--- config.mk ---
export PLATFORM = asap7
export DESIGN_NAME = wash_sequencer
export DESIGN_NICKNAME = d
export VERILOG_FILES = /design/src/rtl/wash_sequencer.sv
export SDC_FILE = /design/constraint.sdc
export NUM_CORES = 1
export LEC_CHECK = 0
export ABC_AREA = 1
export ABC_CLOCK_PERIOD_IN_PS = 305
export BUFFER_PORTS_ARGS = -buffer_cell BUFx4_ASAP7_75t_R
export CORE_ASPECT_RATIO = 0.6
export CORE_UTILIZATION = 40
export CORNER = BC
export DETAILED_ROUTE_END_ITERATION = 8
export PLACE_DENSITY = 0.67
export SETUP_SLACK_MARGIN = 50.0
export SYNTH_ARGS = -nofsm -noshare
export SYNTH_HDL_FRONTEND = slang
export SYNTH_SLANG_ARGS = --single-unit
--- constraint.sdc ---
# times in ps, capacitances in fF
create_clock -name clock -period 305 [get_ports clock]
set_input_delay 0 -clock clock [delete_from_list [all_inputs] [get_ports clock]]
set_output_delay 0 -clock clock [all_outputs]
set_load 2 [all_outputs]
--- src/rtl/wash_sequencer.sv ---
// Multi-pass wash sequencer: NUM_PASSES fill/shake passes followed by a spin-dry turn,
// with a fill timeout fault, pause, abort, and a done pulse.
module wash_sequencer #(
    parameter int NUM_PASSES   = 2,
    parameter int PASS_W       = 4,
    parameter int CNT_W        = 16,
    parameter int SHAKE_CYCLES = 100,
    parameter int TURN_CYCLES  = 50,
    parameter int FILL_TIMEOUT = 200
) (
    input  logic              clock,
    input  logic              reset,
    input  logic              start,
    input  logic              full,
    input  logic              dry,
    input  logic              pause,
    input  logic              abort,
    output logic              valve,
    output logic              shake_mode,
    output logic              turn_mode,
    output logic              busy,
    output logic              done,
    output logic              error,
    output logic [PASS_W-1:0] pass_count
);

    // state | meaning
    // IDLE  | waiting for start
    // FILL  | inlet valve open until full, or FAULT on timeout
    // SHAKE | agitate for SHAKE_CYCLES, then next pass or TURN
    // TURN  | spin at least TURN_CYCLES, leave once dry
    // FAULT | fill timed out, waiting for abort
    typedef enum logic [2:0] {
        S_IDLE  = 3'd0,
        S_FILL  = 3'd1,
        S_SHAKE = 3'd2,
        S_TURN  = 3'd3,
        S_FAULT = 3'd4
    } state_t;

    localparam logic [CNT_W-1:0]  FILL_LAST  = CNT_W'(FILL_TIMEOUT - 1);
    localparam logic [CNT_W-1:0]  SHAKE_LAST = CNT_W'(SHAKE_CYCLES - 1);
    localparam logic [CNT_W-1:0]  TURN_LAST  = CNT_W'(TURN_CYCLES - 1);
    localparam logic [PASS_W-1:0] PASS_LAST  = PASS_W'(NUM_PASSES - 1);

    state_t           state;
    logic [CNT_W-1:0] timer;

    always_ff @(posedge clock) begin
        if (reset) begin
            state      <= S_IDLE;
            timer      <= '0;
            pass_count <= '0;
            done       <= 1'b0;
        end else begin
            done <= 1'b0;
            case (state)
                S_IDLE: begin
                    if (start && !abort) begin
                        state      <= S_FILL;
                        timer      <= '0;
                        pass_count <= '0;
                    end
                end
                S_FILL, S_SHAKE, S_TURN: begin
                    if (abort) begin
                        state      <= S_IDLE;
                        timer      <= '0;
                        pass_count <= '0;
                    end else if (!pause) begin
                        case (state)
                            S_FILL: begin
                                if (full) begin
                                    state <= S_SHAKE;
                                    timer <= '0;
                                end else if (timer == FILL_LAST) begin
                                    state <= S_FAULT;
                                    timer <= '0;
                                end else begin
                                    timer <= timer + 1'b1;
                                end
                            end
                            S_SHAKE: begin
                                if (timer == SHAKE_LAST) begin
                                    timer <= '0;
                                    if (pass_count == PASS_LAST) begin
                                        state <= S_TURN;
                                    end else begin
                                        state      <= S_FILL;
                                        pass_count <= pass_count + 1'b1;
                                    end
                                end else begin
                                    timer <= timer + 1'b1;
                                end
                            end
                            default: begin
                                // TURN: timer saturates so early dry is held off until the minimum
                                if (timer == TURN_LAST) begin
                                    if (dry) begin
                                        state      <= S_IDLE;
                                        timer      <= '0;
                                        pass_count <= '0;
                                        done       <= 1'b1;
                                    end
                                end else begin
                                    timer <= timer + 1'b1;
                                end
                            end
                        endcase
                    end
                end
                S_FAULT: begin
                    if (abort) begin
                        state      <= S_IDLE;
                        timer      <= '0;
                        pass_count <= '0;
                    end
                end
                default: begin
                    state      <= S_IDLE;
                    timer      <= '0;
                    pass_count <= '0;
                end
            endcase
        end
    end

    assign valve      = (state == S_FILL)  && !pause;
    assign shake_mode = (state == S_SHAKE) && !pause;
    assign turn_mode  = (state == S_TURN)  && !pause;
    assign busy       = (state == S_FILL) || (state == S_SHAKE) || (state == S_TURN);
    assign error      = (state == S_FAULT);

endmodule

==> flow_metrics.py, run 1 <==
metrics = {
    "yosys": {
        "syn_area_per_cell_um2": 0.1138,
        "ys_types": 30,
        "synth-seq-cells": 24,
        "synth_top_cell_by_area": "DFFHQNx1",
        "synth.area.top_cells": "DFFHQNx1 23%, NAND2x1 15%, NOR2x1 13%, AOI21x1 7.8%, NAND3x1 7.5%",
        "synth_top_area_share": 0.2329,
        "synth_flop_cell": "DFFHQNx1",
        "synth_fp_nets": 271,
        "yosys_warnings": 1,
        "async_flop_share": 0,
        "ys_seq_area_frac": 0.2329,
        "syn_inst": 264,
        "synth_area_um2": 30.05,
    },
    "die": {
        "core_area_um2": 72.08,
        "die_y_um": 8.713,
        "io_pins": 17,
        "row_count": 24,
        "die_width_um": 13.19,
        "dieArea_um2": 114.9,
        "start_util": 0.4169,
    },
    "final_layout": {
        "n_fill_cell": 376,
        "insertedDiodeCount": 0,
        "drive_gt1_frac": 0.2517,
        "area_growth_pct": 14.31,
        "instances_no_fill": 342,
        "layout.nets": 303,
    },
    "timing": {
        "whs_ps": 2.462,
        "skew_ps": 2.877,
        "fin_crit_sh": 0.8131,
        "worst_pin_slew_ps": 59.21,
        "drv_slew": 0,
        "setup_viol": 0,
        "tns_ps": 0,
        "fmax_ghz": 4.032,
        "rsz0062_at_grt": "false",
        "slew_headroom": 0.8150,
        "fin_crit_ps": 248.0,
        "hold_viol_final": 0,
    },
    "outcome": {
        "outcome": "finished clean",
    },
    "worst_setup_path": {
        "crit_top_cell": "AOI21x1",
        "arrival_ps": 281,
        "cp_slowest_stage_delay_ps": 56,
        "worst-path-max-fanout": 8,
        "worst-path-buf-inv": 3,
        "cp-end-kind": "register",
        "crit_path_top_delay_cell": "DFFHQNx1",
        "worstSetupPathType": "reg -> reg",
        "path_delay_family": "compound AO/OA/AOI/OAI gates",
        "cp.required_ps": 338,
        "cp_cell_sequence": "INVx3 > AND3x4 > AND2x2 > INVx1 > OAI21x1 > NOR2x2 > AOI21x1 > INVx5 > AOI21x1",
        "start_kind": "register",
    },
    "cts": {
        "cts_tree": "built",
        "worstSkewPairLatency_ps": 41,
        "cts.clk_slew.worst_paths_ps": 21,
        "cts.htree.levels": 1,
        "clock-sinks": 24,
        "cts_inserted_buffers": 3,
        "clockRootBuffer": "BUFx4",
        "cts_buffer_depth": 2,
    },
    "place": {
        "port_buffers": 16,
        "hpwl_um": 440.6,
        "place_congestion": 0.5394,
        "dp.cells": 324,
    },
    "grt": {
        "track_usage": 0.05949,
        "grt_max_degree": 16,
        "grt_pass1_wl_um": 881,
        "overflow": 0,
        "grt_pass1_vias": 1866,
    },
    "power": {
        "power.share.clock": 0.138,
        "switching_power_w": 0.0001984,
        "cellPowerDensity_mw_per_mm2": 12900,
        "seqPwrFrac": 0.314,
        "combPwrFrac": 0.548,
        "swShare": 0.4478,
        "leakagePower_nw": 21.61,
        "vdd_ir_drop_max_v": 0.003880,
        "p_int_w": 0.0002447,
    },
    "routing": {
        "routedWlPerCell_um": 1.591,
        "finalWirelength_um": 544,
        "drtIter0Drc": 27,
        "firstDrtPassIters": 2,
        "post-route-drc-count": 0,
        "drtAntennaViolNets": 0,
        "avgViaCountPerCell": 6.213,
        "num_vias": 2125,
    },
    "worst_hold_path": {
        "worstHoldPathType": "in -> reg",
    },
    "run": {
        "cap_violations": 0,
    },
}
-- cell usage after synthesis (5+ instances only) --
library cell,n
NAND3x1,14
AO21x1,5
NAND2x1,53
AOI21x1,20
INVx2,5
DFFHQNx1,24
AND3x1,6
OAI21x1,16
XOR2x2,9
NOR2x1,44
INVx1,33
AND2x2,10
-- layer usage --
layer / routed length (um) / vias up / GRT usage
M7: 0 / - / 0
M6: 0 / 0 / 0
M5: 11 / 0 / 0.01249
M4: 37 / 12 / 0.01599
M3: 200 / 89 / 0.08686
M2: 294 / 1139 / 0.1759
M1: - / 885 / -
-- cell families after synthesis --
kind of cell,synth area share
AND/OR/NAND/NOR,0.4687
buffers and inverters,0.08103
AO/OA/AOI/OAI,0.1693
flip-flops,0.2329
XOR/XNOR,0.04803
-- sequential cells by signal (all words and copies together) (netlist names) --
signal and count:
state 3, timer 16, done 1, pass_count 4
-- area by class of cell --
cell class / instances / area, um2 / area share
Sequential cell: 24 / 7.042 / 0.2050
Timing Repair Buffer: 31 / 2.974 / 0.08659
Tap cell: 48 / 1.400 / 0.04075
Multi-Input combinational cell: 195 / 20.62 / 0.6002
Clock buffer: 3 / 0.3062 / 0.008913
Inverter: 41 / 2.012 / 0.05857
-- power by group through the flow --
stage               clock network, W  logic (W)  registers [W]
floorplan                          0   0.000182       0.000142
global placement                   0   0.000205       0.000143
detailed placement                 0   0.000205       0.000143
CTS                        0.0000619   0.000208       0.000138
global route               0.0000648   0.000253       0.000139
finish                     0.0000613   0.000243       0.000139
-- path summary, 6_finish.rpt --
path	startpoint	to	slack, ps	cells after the start
max	state[1]	timer[15]	57	9
min	abort	done	2	4
max reg2reg	state[1]	timer[15]	57	9
min reg2reg	timer[14]	timer[14]	51	3
-- timing repair --
item                       in CTS  in global routing
setup endpoints to repair       0                  5
resized for setup               0                  3
hold endpoints to repair       12                  0
hold buffers                    6                  0
setup buffers                   0                  9
-- placed cells by master (no fill, tap or decap), drive strengths merged --
cell / n
NAND2: 55
NOR2: 48
INV: 41
BUF: 34
DFFHQN: 24
AOI21: 20
OAI21: 16
NAND3: 14
AND2: 10
XOR2: 9
AND3: 7
AO21: 5
AOI211: 2
AND4: 2
OR2: 2
OA21: 1
OR3: 1
AND5: 1
NOR3: 1
OR4: 1
-- stage by stage --
stage          setup slack, ps  utilization  power (W)  instance area (um2)
4_1_cts                  55.27       0.4634  0.0004081                33.40
3_5_place_dp             50.50       0.4531  0.0003487                32.66
6_report                 56.99       0.4765  0.0004431                34.35
2_1_floorplan            77.90            -  0.0003237                30.05
5_1_grt                  50.43       0.4765  0.0004569                34.35
3_3_place_gp             55.23       0.4531  0.0003479                32.66
-- tightest hold or removal path, cell delays in order --
cell and delay, ps:
BUFx2 10, BUFx4 19, INVx5 8, AND5x1 17
Power figures use the tool's default switching activity.
==> run 2: changes to the inputs <==
ABC_CLOCK_PERIOD_IN_PS = 240   (was 305)
clock period = 240 ps   (was 305 ps; I/O delays follow)
==> flow_metrics.py, run 2 (synthesis gave the netlist of run 1 again) <==
metrics = {
    "worst_setup_path": {
        "cp_slowest_stage_delay_ps": 55,
        "rrSetupSlack_ps": 30,
        "worst-path-max-fanout": 8,
        "cp-end-kind": "register",
        "start_kind": "register",
        "worst-path-buf-inv": 2,
        "path_delay_family": "simple AND/OR/NAND/NOR gates",
        "worstSetupPathType": "reg -> reg",
        "cp.required_ps": 275,
        "crit_path_top_delay_cell": "DFFHQNx2",
        "crit_top_cell": "NAND2x2",
        "arrival_ps": 244,
        "cp_cell_sequence": "NAND2x2 > INVx2 > NAND2x2 > OAI21x1 > AOI21x1 > NAND2x2 > BUFx6f > NOR2x1 > XOR2x2 > NOR2x1",
    },
    "routing": {
        "avgViaCountPerCell": 6.020,
        "firstDrtPassIters": 3,
        "routedWlPerCell_um": 1.686,
        "drtAntennaViolNets": 0,
        "post-route-drc-count": 0,
        "wl_m3_um": 303,
        "wl_m2_um": 312,
        "drtIter0Drc": 29,
        "num_vias": 2414,
        "finalWirelength_um": 676,
        "routed-wl-m4_um": 47,
    },
    "run": {
        "cap_violations": 0,
    },
    "timing": {
        "hold_viol_final": 0,
        "skew_ps": 2.032,
        "slew_headroom": 0.8317,
        "fin_crit_ps": 209.9,
        "worst_pin_slew_ps": 53.84,
        "fin_crit_sh": 0.8746,
        "drv_slew": 0,
        "rsz0062_at_grt": "true",
        "worst_slack_ps": 30.10,
        "fmax_ghz": 4.764,
        "setup_viol": 0,
        "tns_ps": 0,
    },
    "cts": {
        "cts.clk_slew.worst_paths_ps": 20,
        "cts_inserted_buffers": 3,
        "clock-sinks": 24,
        "cts_buffer_depth": 2,
        "worstSkewPairLatency_ps": 41,
        "clockRootBuffer": "BUFx4",
        "cts.htree.levels": 1,
        "cts_tree": "built",
    },
    "place": {
        "pre_cts_ws_ps": 14.21,
        "port_buffers": 16,
        "hpwl_um": 471,
        "place_congestion": 0.5501,
    },
    "die": {
        "start_util": 0.4169,
        "row_count": 24,
        "dieArea_um2": 114.9,
        "die_y_um": 8.713,
        "core_area_um2": 72.08,
        "die_width_um": 13.19,
        "io_pins": 17,
    },
    "final_layout": {
        "layout.nets": 361,
        "top_regs": "timer: 16 flops, pass_count: 4 flops, state: 3 flops",
        "area_growth_pct": 40.13,
        "largest_reg_flops": 16,
        "mostFrequentLayoutCells": "60 x BUFx3, 45 x NAND2x1, 40 x NOR2x1",
        "final_util": 0.5841,
        "insertedDiodeCount": 0,
        "largest_register": "timer",
        "final_common_cell": "BUFx3",
        "drive_gt1_frac": 0.4646,
    },
    "grt": {
        "track_usage": 0.07242,
        "overflow": 0,
        "grt_max_degree": 14,
        "grt_pass1_wl_um": 1070,
        "grt_pass1_vias": 2211,
    },
    "outcome": {
        "outcome": "finished clean",
    },
    "power": {
        "leakagePower_nw": 31.40,
        "vdd_ir_drop_max_v": 0.005338,
        "cellPowerDensity_mw_per_mm2": 17270,
    },
    "worst_hold_path": {
        "worstHoldPathType": "in -> reg",
    },
}
-- run 2: cell types whose count changed in the layout (fill, tap and decap cells not counted), moves of 3 or more --
cell | previous run | this run
NAND2x2 | 2 | 10
NOR2x2 | 4 | 8
NAND3x1 | 14 | 6
NAND3x2 | 0 | 8
INVx1 | 33 | 26
INVx2 | 5 | 8
NOR2x1 | 44 | 40
BUFx3 | 7 | 60
NAND2x1 | 53 | 45
-- run 2: worst paths after layout --
check,startpoint,to,cells past startpoint
max,state[0],timer[7],10
min,dry,done,4
max reg2reg,state[0],timer[7],10
min reg2reg,timer[14],timer[14],3
-- run 2: tightest hold or removal path: stages --
cell and delay, ps:
BUFx2 10, BUFx4 17, BUFx2 13, AND5x1 16
-- run 2: final cells by class --
| class | instances | area [um2] |
|---|---|---|
| Timing Repair Buffer | 89 | 8.354 |
| Tap cell | 48 | 1.400 |
| Clock buffer | 4 | 0.4228 |
| Inverter | 41 | 2.202 |
| Fill cell | 317 | 29.98 |
| Sequential cell | 24 | 7.071 |
| Multi-Input combinational cell | 195 | 22.66 |
-- run 2: metal layers --
| metal | part of all wire | vias up | track usage |
|---|---|---|---|
| M6 | 0 | 0 | 0 |
| M3 | 0.45 | 94 | 0.1240 |
| M7 | 0 | - | 0 |
| M1 | - | 994 | - |
| M2 | 0.46 | 1307 | 0.1949 |
| M4 | 0.070 | 19 | 0.02109 |
| M5 | 0.018 | 0 | 0.01212 |
-- run 2: what timing repair did --
action                                 4_1_cts  5_1_grt
endpoints found under the hold margin       12        0
hold buffers                                 7        0
pin swaps                                   24       32
setup buffers                               32       19
resized for setup                           25       12
setup endpoints to repair                   24       23
-- run 2: metrics by stage --
step,instances,power [W],area (um2),hold WS [ps]
final,401,0.0007272,42.11,3.247
after global routing,401,0.0007476,42.11,2.868
after CTS,382,0.0006629,39.53,0.04188
after detailed placement,339,0.0004821,34.42,23.18
after global placement,339,0.0004810,34.42,22.47
after floorplan,264,0.0004265,30.59,4.788
-- run 2: power breakdown --
| group | switching [W] | total, W | internal [W] |
|---|---|---|---|
| clock network | 0.0000509 | 0.0000912 | 0.0000403 |
| registers | 0.0000125 | 0.000176 | 0.000164 |
| logic | 0.000255 | 0.000460 | 0.000205 |
==> run 3: changes to the inputs <==
PLACE_DENSITY = 0.71   (was 0.67)
==> flow_metrics.py, run 3 (synthesis gave the netlist of run 1 again) <==
metrics = {
    "final_layout": {
        "register_area_um2": 7.042,
        "largest_reg_flops": 16,
        "layout.nets": 351,
        "drive_gt1_frac": 0.4286,
        "final_common_cell": "BUFx3",
        "mostFrequentLayoutCells": "51 x BUFx3, 45 x NAND2x1, 42 x NOR2x1",
        "multi_input_area_um2": 22.35,
        "insertedDiodeCount": 0,
        "top_regs": "timer: 16 flops, pass_count: 4 flops, state: 3 flops",
        "largest_register": "timer",
        "area_growth_pct": 35.08,
        "n_fill_cell": 355,
    },
    "timing": {
        "drv_slew": 0,
        "hold_viol_final": 0,
        "slew_headroom": 0.8339,
        "worst_pin_slew_ps": 53.14,
        "fin_crit_ps": 210.3,
        "fmax_ghz": 4.755,
        "skew_ps": 2.280,
        "worst_slack_ps": 29.71,
        "tns_ps": 0,
        "rsz0062_at_grt": "true",
        "setup_viol": 0,
        "fin_crit_sh": 0.8762,
        "whs_ps": 1.573,
    },
    "routing": {
        "routedWlPerCell_um": 1.668,
        "drtAntennaViolNets": 0,
        "finalWirelength_um": 652,
        "drtIter0Drc": 20,
        "post-route-drc-count": 0,
        "avgViaCountPerCell": 6.138,
        "num_vias": 2400,
        "firstDrtPassIters": 2,
    },
    "cts": {
        "cts.clk_slew.worst_paths_ps": 20,
        "clock-sinks": 24,
        "cts_inserted_buffers": 3,
        "worstSkewPairLatency_ps": 42,
        "cts_tree": "built",
        "cts.htree.levels": 1,
        "clockRootBuffer": "BUFx4",
        "cts_buffer_depth": 2,
    },
    "die": {
        "io_pins": 17,
        "row_count": 24,
        "dieArea_um2": 114.9,
        "start_util": 0.4169,
        "die_y_um": 8.713,
        "core_area_um2": 72.08,
        "die_width_um": 13.19,
    },
    "run": {
        "cap_violations": 0,
    },
    "worst_setup_path": {
        "rrSetupSlack_ps": 30,
        "cp-end-kind": "register",
        "worst-path-max-fanout": 5,
        "reg2reg_from": "timer[0]",
        "r2r_end": "timer[2]",
        "crit_path_top_delay_cell": "DFFHQNx2",
        "cp.required_ps": 274,
        "cp_slowest_stage_delay_ps": 51,
        "worstSetupPathType": "reg -> reg",
        "critPathCapture": "timer[2]",
        "r2r_cells": 11,
        "cp_cell_sequence": "INVx2 > NAND2x1 > NOR2x1 > NAND2x1 > NOR2x1 > NAND2x1 > NAND2x2 > BUFx6f > NOR2x2 > XOR2x2 > NOR2x1",
        "arrival_ps": 245,
        "startpoint": "timer[0]",
        "start_kind": "register",
    },
    "place": {
        "port_buffers": 16,
        "place_congestion": 0.5448,
        "hpwl_um": 466.2,
        "pre_cts_ws_ps": 12.49,
    },
    "outcome": {
        "outcome": "finished clean",
    },
    "grt": {
        "grt_pass1_wl_um": 1040,
        "grt_pass1_vias": 2139,
        "track_usage": 0.07196,
        "grt_max_degree": 14,
        "overflow": 0,
    },
    "worst_hold_path": {
        "worstHoldPathType": "in -> reg",
    },
    "power": {
        "vdd_ir_drop_max_v": 0.005933,
        "cellPowerDensity_mw_per_mm2": 16690,
        "leakagePower_nw": 30.01,
        "power_w": 0.0006776,
    },
}
-- run 3: cell types whose count changed in the layout (fill, tap and decap cells not counted), moves of 2 or more --
cell | before | now
INVx5 | 2 | 4
BUFx3 | 60 | 51
DFFHQNx1 | 19 | 21
NAND3x1 | 6 | 9
DFFHQNx2 | 5 | 3
NAND3x2 | 8 | 5
BUFx6f | 4 | 2
NOR2x2 | 8 | 6
INVx4 | 2 | 0
NOR2x1 | 40 | 42
-- run 3: repair_timing --
action / 4_1_cts / 5_1_grt
cloned: 1 / 0
pin swaps: 22 / 18
endpoints found under the setup margin: 24 / 23
hold buffers: 7 / 0
endpoints found under the hold margin: 13 / 0
resized for setup: 16 / 13
setup buffers: 34 / 5
-- run 3: final cells by class --
type,instances,area share
clock buffers,4,0.01042
inverters,41,0.05532
multi-input cells,196,0.5506
flip-flops and latches,24,0.1735
well taps,48,0.03448
repair buffers,78,0.1756
-- run 3: worst max-delay path, delay by kind of cell, from the launching register on --
kind / cells / cell delay, ps
AND/OR/NAND/NOR: 8 / 102
flip-flops: 1 / 51
buffers and inverters: 2 / 28
XOR/XNOR: 1 / 19
-- run 3: metal layers --
layer  vias to the layer above  track usage  part of all wire  routed length, um
M1                         978            -                 -                  -
M6                           0            0                 0                  0
M3                         133       0.1240              0.42                277
M5                           0      0.01359             0.018                 12
M2                        1272       0.1886              0.45                295
M7                           -            0                 0                  0
M4                          17      0.02381              0.10                 68
-- run 3: power breakdown --
part,internal (W),total (W),switching (W)
registers,0.000164,0.000176,0.0000125
clock network,0.0000403,0.0000912,0.0000509
logic,0.000169,0.000410,0.000241
-- run 3: worst min path at each step --
stage          startpoint   endpoint  slack [ps]  depth (start not counted)
6_report            abort       done           2                          4
5_1_grt             abort       done           2                          4
4_1_cts             abort       done         0.1                          4
3_5_place_dp        reset  timer[10]          23                          2
3_3_place_gp        reset  timer[10]          23                          2
2_1_floorplan         dry       done           5                          1
-- run 3: stage by stage --
stage / std cells / area, um2 / utilization
6_report: 391 / 40.59 / 0.5631
5_1_grt: 391 / 40.59 / 0.5631
4_1_cts: 386 / 39.38 / 0.5463
3_5_place_dp: 340 / 34.51 / 0.4788
3_3_place_gp: 340 / 34.51 / 0.4788
2_1_floorplan: 264 / 30.59 / -
